**src/rtl/pipeline_ctrl.sv**
```systemverilog
// Pipeline hazard/stall controller: resolves memory waits, halt drain, branch
// flush, load-use interlock and fetch misses into per-stage enables and flushes.
module pipeline_ctrl #(
  parameter int CNTW = 16
) (
  input  logic            CLK,
  input  logic            nRST,
  input  logic            ihit,
  input  logic            dhit,
  input  logic            dren_mem,
  input  logic            dwen_mem,
  input  logic            memread_ex,
  input  logic [4:0]      rt_ex,
  input  logic [4:0]      rs_id,
  input  logic [4:0]      rt_id,
  input  logic            uses_rt_id,
  input  logic            branch_ex,
  input  logic            halt_mem,
  output logic            pc_en,
  output logic            en_ifid,
  output logic            en_idex,
  output logic            en_exmem,
  output logic            en_memwb,
  output logic            flush_ifid,
  output logic            flush_idex,
  output logic            flush_exmem,
  output logic            halt,
  output logic [CNTW-1:0] stall_cnt,
  output logic [1:0]      dbg_state
);

  typedef enum logic [1:0] {
    RUN    = 2'd0,
    DRAIN  = 2'd1,
    HALTED = 2'd2
  } state_t;

  state_t state, next_state;

  logic memwait;
  logic loaduse;
  logic stall_inc;

  logic pc_en_c;
  logic en_ifid_c, en_idex_c, en_exmem_c, en_memwb_c;
  logic flush_ifid_c, flush_idex_c, flush_exmem_c;
  logic halt_c;

  assign memwait = (dren_mem | dwen_mem) & ~dhit;
  assign loaduse = memread_ex & (rt_ex != 5'd0) &
                   ((rt_ex == rs_id) | (uses_rt_id & (rt_ex == rt_id)));

  assign dbg_state = state;

  // State register
  always_ff @(posedge CLK or negedge nRST) begin
    if (!nRST) begin
      state <= RUN;
    end else begin
      state <= next_state;
    end
  end

  // Next-state logic: HALTED is only left through reset
  always_comb begin
    next_state = state;
    case (state)
      RUN: begin
        if (!memwait && halt_mem) begin
          next_state = DRAIN;
        end
      end
      DRAIN:   next_state = HALTED;
      HALTED:  next_state = HALTED;
      default: next_state = RUN;
    endcase
  end

  // Output logic; each RUN branch sets only the enables/flushes it needs
  always_comb begin
    pc_en_c       = 1'b0;
    en_ifid_c     = 1'b0;
    en_idex_c     = 1'b0;
    en_exmem_c    = 1'b0;
    en_memwb_c    = 1'b0;
    flush_ifid_c  = 1'b0;
    flush_idex_c  = 1'b0;
    flush_exmem_c = 1'b0;
    halt_c        = 1'b0;
    case (state)
      RUN: begin
        if (memwait) begin
          // full freeze: everything already defaulted to 0
        end else if (halt_mem) begin
          en_memwb_c    = 1'b1;
          flush_ifid_c  = 1'b1;
          flush_idex_c  = 1'b1;
          flush_exmem_c = 1'b1;
        end else if (branch_ex) begin
          pc_en_c      = 1'b1;
          flush_ifid_c = 1'b1;
          flush_idex_c = 1'b1;
          en_exmem_c   = 1'b1;
          en_memwb_c   = 1'b1;
        end else if (loaduse) begin
          flush_idex_c = 1'b1;
          en_exmem_c   = 1'b1;
          en_memwb_c   = 1'b1;
        end else if (!ihit) begin
          flush_ifid_c = 1'b1;
          en_idex_c    = 1'b1;
          en_exmem_c   = 1'b1;
          en_memwb_c   = 1'b1;
        end else begin
          pc_en_c    = 1'b1;
          en_ifid_c  = 1'b1;
          en_idex_c  = 1'b1;
          en_exmem_c = 1'b1;
          en_memwb_c = 1'b1;
        end
      end
      DRAIN: begin
        flush_ifid_c  = 1'b1;
        flush_idex_c  = 1'b1;
        flush_exmem_c = 1'b1;
        halt_c        = 1'b1;
      end
      HALTED: begin
        halt_c = 1'b1;
      end
      default: begin
        halt_c = 1'b0;
      end
    endcase
  end

  // Outputs are forced quiet while reset is held
  assign pc_en       = pc_en_c       & nRST;
  assign en_ifid     = en_ifid_c     & nRST;
  assign en_idex     = en_idex_c     & nRST;
  assign en_exmem    = en_exmem_c    & nRST;
  assign en_memwb    = en_memwb_c    & nRST;
  assign flush_ifid  = flush_ifid_c  & nRST;
  assign flush_idex  = flush_idex_c  & nRST;
  assign flush_exmem = flush_exmem_c & nRST;
  assign halt        = halt_c        & nRST;

  // The halt_mem cycle holds the PC but is a drain, not a stall
  assign stall_inc = (state == RUN) & ~pc_en_c & ~(halt_mem & ~memwait);

  always_ff @(posedge CLK or negedge nRST) begin
    if (!nRST) begin
      stall_cnt <= '0;
    end else if (stall_inc && (stall_cnt != {CNTW{1'b1}})) begin
      stall_cnt <= stall_cnt + 1'b1;
    end
  end

endmodule

```
**config.mk**
```make
export PLATFORM = ihp-sg13g2
export DESIGN_NAME = pipeline_ctrl
export DESIGN_NICKNAME = d
export VERILOG_FILES = /design/src/rtl/pipeline_ctrl.sv
export SDC_FILE = /design/constraint.sdc
export NUM_CORES = 1
export LEC_CHECK = 0
export BUFFER_PORTS_ARGS = -buffer_cell sg13g2_buf_4
export CAP_MARGIN = 10
export CORE_UTILIZATION = 40
export CTS_BUF_LIST = sg13g2_buf_8 sg13g2_buf_16
export DETAILED_ROUTE_END_ITERATION = 8
export GPL_ROUTABILITY_DRIVEN = 0
export PLACE_DENSITY = 0.68
export SYNTH_ARGS = -nofsm -noshare
export SYNTH_HDL_FRONTEND = slang
export SYNTH_SLANG_ARGS = --single-unit
```
**constraint.sdc**
```tcl
create_clock -name CLK -period 1.7 [get_ports CLK]
set_clock_uncertainty 0.1 [all_clocks]
set_input_delay 0.085 -clock CLK [delete_from_list [all_inputs] [get_ports CLK]]
set_output_delay 0.085 -clock CLK [all_outputs]
set_load 0.01 [all_outputs]
```
==> impl_metrics.py, run 1 <==
metrics = {
    "yosys": {
        "ys_seq_area_frac": 0.453,
        "syn_nets": 142,
        "synthFlopType": "dfrbpq_1",
        "yosys_warnings": 1,
        "postSynthCellCount": 117,
        "synth_top_area_cell": "dfrbpq_1",
        "synth-seq-cells": 18,
        "synth_most_common_cell": "dfrbpq_1",
        "yosys.area.top_type_share": 0.453,
        "synth.distinct_cells": 24,
        "synth.avg_cell_area_um2": 16.6,
        "synth.area.top_cells": "dfrbpq_1 45%, xnor2_1 10%, xor2_1 7.5%, nand4_1 5.0%, and2_1 4.2%",
        "yosys-top-cells-count": "18 x dfrbpq_1, 14 x xnor2_1, 10 x xor2_1",
        "synth_area_mm2": 0.00195,
    },
    "global_routing": {
        "grt_pass1_wl_mm": 6.90,
        "grt_pass1_vias": 1043,
        "antenna_found_initial": 0,
        "grtUsageTotal": 0.0600,
        "grt_max_degree": 9,
        "gr-total-overflow": 0,
    },
    "sta": {
        "final.setup.tns_ps": 0,
        "finalHoldViolCount": 0,
        "relSlewSlack": 0.908,
        "tightest_slew_ps": 232,
        "setup_slack_ps": 285,
        "drv_fanout": 0,
        "min_period_ps": 1420,
        "rsz0062_at_grt": "no",
        "slew_violations": 0,
        "fin_crit_sh": 0.833,
        "setup_viol": 0,
        "holdWs_ps": 51.7,
        "fmaxAchievable_ghz": 0.706,
    },
    "placement": {
        "portBuffers": 51,
        "dp_slack_ps": 242,
        "dp_hpwl_mm": 3.62,
    },
    "die": {
        "row_count": 18,
        "core_mm2": 0.00470,
        "start_util": 0.414,
        "chipWidth_um": 105,
        "nWellTaps": 0,
        "dieArea_mm2": 0.0110,
        "io_pins": 52,
        "die_h_um": 105,
    },
    "route": {
        "dr_wl_metal3_mm": 2.02,
        "dr.pass1.iters": 4,
        "vias": 1016,
        "wirelength_mm": 4.34,
        "wl_metal4_um": 133,
        "antenna_left": 0,
        "avgRoutedWirePerCell_um": 24.4,
        "remaining_drc_errors": 0,
        "viasPerCell": 5.71,
        "drt-metal2-wl_mm": 2.19,
        "drt_iter0_markers": 51,
    },
    "pwr": {
        "power_density_mw_per_mm2": 499,
        "p_leak_nw": 138,
        "peakVddDrop_mv": 3.64,
    },
    "cts": {
        "cts-root-buf": "buf_8",
        "cts.reportedPaths.clkPinSlew_ps": 30,
        "htreeDepth": 2,
        "cts_setup_buffers": 0,
        "insertion_delay_ps": 140,
        "holdBufCountCts": 0,
        "clockBufferDepth": 2,
        "clock-sinks": 18,
        "ctsResizeCount": 0,
        "cts_made_buffers": 5,
        "cts_tree": "done",
    },
    "critical_path": {
        "slowest_stage": "dfrbpq_1",
        "startpoint_type": "flip-flop",
        "critical_path_arrival_ps": 1340,
        "crit_family": "simple AND/OR/NAND/NOR gates",
        "worstSetupPathType": "flip-flop to flip-flop",
        "worst_ep_required_time_ps": 1620,
        "reg2regPathDepth": 6,
        "path_cells": "and2_1 -> and3_1 -> nand2_1 -> nor3_1 -> nand4_1 -> mux2_1",
        "crit_fanout": 5,
        "timing.rr.start": "stall_cnt[0]",
        "critPathBufInv": 0,
        "endpoint_kind": "flip-flop",
        "path_depth": 6,
        "max_stage_delay_ps": 230,
        "startpoint": "stall_cnt[0]",
    },
    "min_path": {
        "hp-class": "primary input to asynchronous set/reset pin",
    },
    "layout": {
        "syn_to_final_growth_pct": 45.7,
        "nNetsFinal": 203,
        "postLayoutCoreUtil": 0.603,
        "drive_gt1_frac": 0.320,
        "num_antenna_cells": 0,
    },
    "outcome": {
        "status": "finished, final reports clean",
    },
    "flow_run": {
        "cap_violations": 0,
    },
}
[worst paths after layout]
check	endpoint	slack, ps
setup / recovery	stall_cnt[14]	280
hold / removal	stall_cnt[3]	50
setup reg to reg	stall_cnt[14]	280
hold reg to reg	stall_cnt[10]	190
max in group asynchronous	stall_cnt[7]	1170
min in group CLK	dbg_state[0]	70
[area by class of cell]
cell class / instances / area, um^2
Fill cell: 252 / 1870
Multi-Input combinational cell: 91 / 1020
Sequential cell: 18 / 882
Timing Repair Buffer: 56 / 777
Clock buffer: 5 / 118
Inverter: 6 / 32.7
Clock inverter: 2 / 10.9
[cells in the final DEF, fill, tap and decap left out, types with 2 or more instances in the layout]
cell type	synthesis	layout
nand4_1	9	9
nor2_1	8	8
xor2_1	10	10
buf_4	0	51
o21ai_1	9	9
and3_1	2	2
buf_8	0	5
xnor2_1	14	14
dfrbpq_1	18	18
or4_1	2	2
mux2_1	2	2
nand3b_1	2	2
nand2_1	4	4
a21o_1	2	2
nand3_1	6	6
and2_1	9	9
buf_1	1	5
nor3_1	6	6
inv_1	6	8
[worst register-to-register path: cells and delay by family (launching register included)]
kind             cells  stage delay [ps]
flip-flops           1              230
multiplexers         1              170
AND/OR/NAND/NOR      5              800
[flip-flops by register name (all words and copies together) (netlist names)]
signal     cells
dbg_state      2
stall_cnt     16
[layer usage]
| layer | global-route usage | share of wire | vias to the layer above |
|---|---|---|---|
| Metal5 | 0 | 0 | - |
| Metal4 | 0.000449 | 0.031 | 0 |
| Metal3 | 0.0969 | 0.46 | 32 |
| Metal2 | 0.149 | 0.50 | 439 |
| Metal1 | - | - | 545 |
[metrics by stage]
stage          power, mW  area, um^2  std cells
6_report            1.42        2840        178
3_5_place_dp        1.10        2710        171
4_1_cts             1.43        2840        178
3_3_place_gp        1.08        2710        171
2_1_floorplan      0.881        1950        117
5_1_grt             1.49        2840        178
[report_power, final]
| group | internal, mW | switching [mW] | total (mW) |
|---|---|---|---|
| combinational | 0.202 | 0.139 | 0.340 |
| sequential | 0.681 | 0.0606 | 0.742 |
| clock | 0.220 | 0.114 | 0.334 |
[kinds of logic after synthesis]
logic type | Yosys count | synth area share
multiplexers | 2 | 0.0186
AO/OA/AOI/OAI | 13 | 0.0652
XOR/XNOR | 24 | 0.179
buffers and inverters | 8 | 0.0252
flip-flops | 18 | 0.453
AND/OR/NAND/NOR | 52 | 0.259
No activity file was read; power rests on OpenSTA's default activity.
==> run 2, diff against run 1 <==
--- a/config.mk
+++ b/config.mk
@@ -11,7 +11,7 @@
 export CTS_BUF_LIST = sg13g2_buf_8 sg13g2_buf_16
 export DETAILED_ROUTE_END_ITERATION = 8
 export GPL_ROUTABILITY_DRIVEN = 0
-export PLACE_DENSITY = 0.68
+export PLACE_DENSITY = 0.71
 export SYNTH_ARGS = -nofsm -noshare
 export SYNTH_HDL_FRONTEND = slang
 export SYNTH_SLANG_ARGS = --single-unit
==> constraint.sdc (replaced) <==
create_clock -name CLK -period 1.3 [get_ports CLK]
set_clock_uncertainty 0.1 [all_clocks]
set_input_delay 0.065 -clock CLK [delete_from_list [all_inputs] [get_ports CLK]]
set_output_delay 0.065 -clock CLK [all_outputs]
set_load 0.01 [all_outputs]
==> impl_metrics.py, run 2 (synthesized netlist as in run 1, its figures left out) <==
metrics = {
    "placement": {
        "dp_cells": 184,
        "portBuffers": 51,
        "dp_slack_ps": -16.7,
        "dp_hpwl_mm": 3.75,
    },
    "global_routing": {
        "grt_pass1_vias": 1131,
        "gr-total-overflow": 0,
        "grt_pass1_wl_mm": 7.22,
        "antenna_found_initial": 0,
        "grt_max_degree": 9,
        "grtUsageTotal": 0.0614,
    },
    "layout": {
        "fin_cells": 200,
        "final_cell_mix": "52 x buf_4, 24 x buf_1, 18 x dfrbpq_1",
        "regMostFlops": "stall_cnt",
        "drive_gt1_frac": 0.325,
        "final_common_cell": "buf_4",
        "num_antenna_cells": 0,
        "syn_to_final_growth_pct": 56.8,
        "nNetsFinal": 225,
        "largest_register_ffs": 16,
    },
    "cts": {
        "cts-root-buf": "buf_8",
        "cts_tree": "done",
        "clock-sinks": 18,
        "insertion_delay_ps": 140,
        "cts.reportedPaths.clkPinSlew_ps": 30,
        "cts_made_buffers": 5,
        "clockBufferDepth": 2,
        "holdBufCountCts": 0,
        "htreeDepth": 2,
    },
    "pwr": {
        "power_density_mw_per_mm2": 629,
        "p_leak_nw": 127,
        "power_mw": 1.92,
        "peakVddDrop_mv": 4.73,
    },
    "route": {
        "wirelength_mm": 4.57,
        "vias": 1070,
        "antenna_left": 0,
        "dr.pass1.iters": 4,
        "remaining_drc_errors": 0,
        "avgRoutedWirePerCell_um": 22.8,
        "drt_iter0_markers": 44,
        "viasPerCell": 5.35,
    },
    "critical_path": {
        "worst_ep_required_time_ps": 1200,
        "crit_fanout": 8,
        "rr_endpoint": "stall_cnt[7]",
        "critical_path_arrival_ps": 1190,
        "timing.rr.start": "stall_cnt[0]",
        "reg2regPathDepth": 7,
        "startpoint": "stall_cnt[0]",
        "startpoint_type": "flip-flop",
        "setup.worst_path.end": "stall_cnt[7]",
        "worstSetupPathType": "flip-flop to flip-flop",
        "endpoint_kind": "flip-flop",
        "r2r_slack_ps": 20,
    },
    "die": {
        "nWellTaps": 0,
        "core_mm2": 0.00470,
        "io_pins": 52,
        "start_util": 0.414,
        "die_h_um": 105,
        "row_count": 18,
        "dieArea_mm2": 0.0110,
        "chipWidth_um": 105,
    },
    "sta": {
        "finalHoldViolCount": 0,
        "drv_fanout": 0,
        "tightest_slew_ps": 230,
        "relSlewSlack": 0.908,
        "setup_slack_ps": 17.1,
        "min_period_ps": 1280,
        "rsz0062_at_grt": "yes",
        "holdWs_ps": 31.7,
        "fin_crit_sh": 0.987,
        "slew_violations": 0,
        "setup_viol": 0,
        "fmaxAchievable_ghz": 0.779,
    },
    "min_path": {
        "hp-class": "primary input to asynchronous set/reset pin",
    },
    "outcome": {
        "status": "finished, final reports clean",
    },
    "flow_run": {
        "cap_violations": 0,
    },
}
==> run 2: cell count changes in the layout (fill, tap and decap cells not counted), sizes merged <==
cell	before	now
buf	61	83
==> run 2: area by class of cell <==
type,instances,area [um^2]
Sequential cell,18,882
Fill cell,251,1650
Clock buffer,5,118
Multi-Input combinational cell,91,1030
Clock inverter,2,10.9
Timing Repair Buffer,78,976
Inverter,6,32.7
==> run 2: what timing repair did <==
action,CTS,global route
setup buffers,0,9
resized for setup,0,6
endpoints found under the setup margin,5,12
pin swaps,1,9
==> run 2: worst min-delay path by stage <==
stage	to	slack, ps
finish	stall_cnt[11]	30
global route	stall_cnt[12]	30
CTS	stall_cnt[11]	30
detailed placement	stall_cnt[12]	180
global placement	stall_cnt[12]	180
floorplan	dbg_state[0]	60
==> run 2: metrics by stage <==
step / instance area (um^2) / util / setup TNS, ps
after global placement: 2830 / 0.603 / 0
after CTS: 2960 / 0.630 / 0
final: 3050 / 0.649 / 0
after floorplan: 1950 / - / -33.1
after global routing: 3050 / 0.649 / -486
after detailed placement: 2830 / 0.603 / -37.1
==> run 2: report_power, final <==
part           internal, mW  switching, mW  total [mW]
sequential            0.890         0.0422       0.932
combinational         0.315          0.235       0.550
clock                 0.287          0.151       0.439
total                  1.49          0.429        1.92
==> run 2: routing by layer <==
| layer | track usage | wire length, um |
|---|---|---|
| Metal2 | 0.150 | 2310 |
| Metal3 | 0.102 | 2160 |
| Metal4 | 0 | 99 |
| Metal5 | 0 | 0 |
==> run 2: worst max-delay path, stage by stage, from the launching register on <==
cell,delay [ps]
dfrbpq_1,180
and2_1,100
and3_2,160
nand2_2,80
or4_1,260
buf_8,120
nand4_1,50
xnor2_1,90
==> run 3, diff against run 2 <==
--- a/config.mk
+++ b/config.mk
@@ -12,6 +12,7 @@
 export DETAILED_ROUTE_END_ITERATION = 8
 export GPL_ROUTABILITY_DRIVEN = 0
 export PLACE_DENSITY = 0.71
+export REMOVE_ABC_BUFFERS = 1
 export SYNTH_ARGS = -nofsm -noshare
 export SYNTH_HDL_FRONTEND = slang
 export SYNTH_SLANG_ARGS = --single-unit
==> impl_metrics.py, run 3 (synthesized netlist as in run 1, its figures left out) <==
metrics = {
    "placement": {
        "portBuffers": 51,
        "dp_hpwl_mm": 3.73,
        "place_area_mm2": 0.00283,
    },
    "route": {
        "wirelength_mm": 4.66,
        "drt-metal2-wl_mm": 2.36,
        "remaining_drc_errors": 0,
        "dr.pass1.iters": 4,
        "avgRoutedWirePerCell_um": 23.5,
        "vias": 1113,
        "wl_metal4_um": 113,
        "viasPerCell": 5.62,
        "drt_iter0_markers": 79,
        "antenna_left": 0,
        "dr_wl_metal3_mm": 2.18,
    },
    "sta": {
        "tightest_slew_ps": 212,
        "min_period_ps": 1280,
        "fin_crit_sh": 0.984,
        "slew_violations": 0,
        "relSlewSlack": 0.915,
        "rsz0062_at_grt": "yes",
        "finalHoldViolCount": 0,
        "holdWs_ps": 38.1,
        "setup_viol": 0,
        "final.setup.tns_ps": 0,
        "fmaxAchievable_ghz": 0.782,
        "drv_fanout": 0,
    },
    "layout": {
        "regMostFlops": "stall_cnt",
        "nNetsFinal": 223,
        "postLayoutCoreUtil": 0.642,
        "syn_to_final_growth_pct": 55.2,
        "final_common_cell": "buf_4",
        "regArea_um2": 884,
        "multi_input_area_mm2": 0.00103,
        "largest_register_ffs": 16,
        "final_cell_mix": "53 x buf_4, 20 x buf_1, 17 x dfrbpq_1",
        "nFillCells": 230,
        "stdcell_area_mm2": 0.00302,
        "drive_gt1_frac": 0.343,
        "num_antenna_cells": 0,
    },
    "flow_run": {
        "cap_violations": 0,
    },
    "critical_path": {
        "endpoint_kind": "flip-flop",
        "critical_path_arrival_ps": 1200,
        "slowest_stage": "nand4_1",
        "r2r_slack_ps": 20,
        "startpoint_type": "flip-flop",
        "crit_family": "simple AND/OR/NAND/NOR gates",
        "critPathBufInv": 0,
        "worstSetupPathType": "flip-flop to flip-flop",
        "worst_ep_required_time_ps": 1220,
        "crit_fanout": 3,
        "path_cells": "and2_1 -> and3_1 -> nand2_2 -> nor3_2 -> nand4_1 -> mux2_1",
        "max_stage_delay_ps": 200,
    },
    "cts": {
        "cts-root-buf": "buf_8",
        "cts_made_buffers": 5,
        "insertion_delay_ps": 140,
        "cts_tree": "done",
        "clock-sinks": 18,
        "clockBufferDepth": 2,
        "htreeDepth": 2,
        "cts.reportedPaths.clkPinSlew_ps": 30,
    },
    "global_routing": {
        "grt_max_degree": 9,
        "grt_pass1_wl_mm": 7.06,
        "gr-total-overflow": 0,
        "antenna_found_initial": 0,
        "grt_pass1_vias": 1120,
        "grtUsageTotal": 0.0586,
    },
    "die": {
        "dieArea_mm2": 0.0110,
        "core_mm2": 0.00470,
        "nWellTaps": 0,
        "die_h_um": 105,
        "row_count": 18,
        "start_util": 0.414,
        "io_pins": 52,
        "chipWidth_um": 105,
    },
    "outcome": {
        "status": "finished, final reports clean",
    },
    "pwr": {
        "power_density_mw_per_mm2": 631,
        "p_leak_nw": 132,
        "peakVddDrop_mv": 2.41,
        "power_mw": 1.91,
    },
    "min_path": {
        "hp-class": "primary input to asynchronous set/reset pin",
    },
}
[run 3: cell count changes in the layout (fill, tap and decap cells not counted)]
cell / change
buf_1: -4
buf_2: +3
buf_8: -2
and2_1: -1
and2_2: +1
and3_1: +1
and3_2: -1
buf_4: +1
dfrbpq_1: -1
dfrbpq_2: +1
[run 3: worst register-to-register path, stage by stage, from the launching register on]
cell	delay (ps)
dfrbpq_1	190
and2_1	110
and3_1	170
nand2_2	90
nor3_2	120
nand4_1	200
mux2_1	180
[run 3: report_power, final]
group | internal, mW | switching [mW]
registers | 0.890 | 0.0468
logic | 0.300 | 0.231
clock network | 0.287 | 0.151
total | 1.48 | 0.429
[run 3: layout make-up]
| type | count | area share |
|---|---|---|
| Timing Repair Buffer | 76 | 0.312 |
| Multi-Input combinational cell | 91 | 0.342 |
| Clock inverter | 2 | 0.00360 |
| Inverter | 6 | 0.0108 |
| Sequential cell | 18 | 0.292 |
| Clock buffer | 5 | 0.0390 |
[run 3: worst paths after layout]
path / start / to / cells after the start
max in group asynchronous: nRST / stall_cnt[15] / 3
max reg2reg: stall_cnt[2] / stall_cnt[14] / 6
min reg2reg: stall_cnt[10] / stall_cnt[10] / 1
min: nRST / stall_cnt[7] / 1
min in group CLK: halt_mem / dbg_state[0] / 4
max: stall_cnt[2] / stall_cnt[14] / 6
[run 3: repair_timing]
item,CTS,global route
endpoints found under the setup margin,0,16
hold buffers,0,0
setup buffers,0,4
resized for setup,0,9
endpoints found under the hold margin,0,0
[run 3: metrics by stage]
step | std cells | setup WS [ps]
floorplan | 115 | -161
global placement | 187 | 20.9
detailed placement | 187 | 4.83
CTS | 194 | 0.683
global route | 198 | -47.1
finish | 198 | 21.4
[run 3: layer usage]
metal	share of wire	GRT usage	up-vias
Metal1	-	-	580
Metal4	0.024	0	0
Metal3	0.47	0.0959	19
Metal5	0	0	-
Metal2	0.51	0.144	514
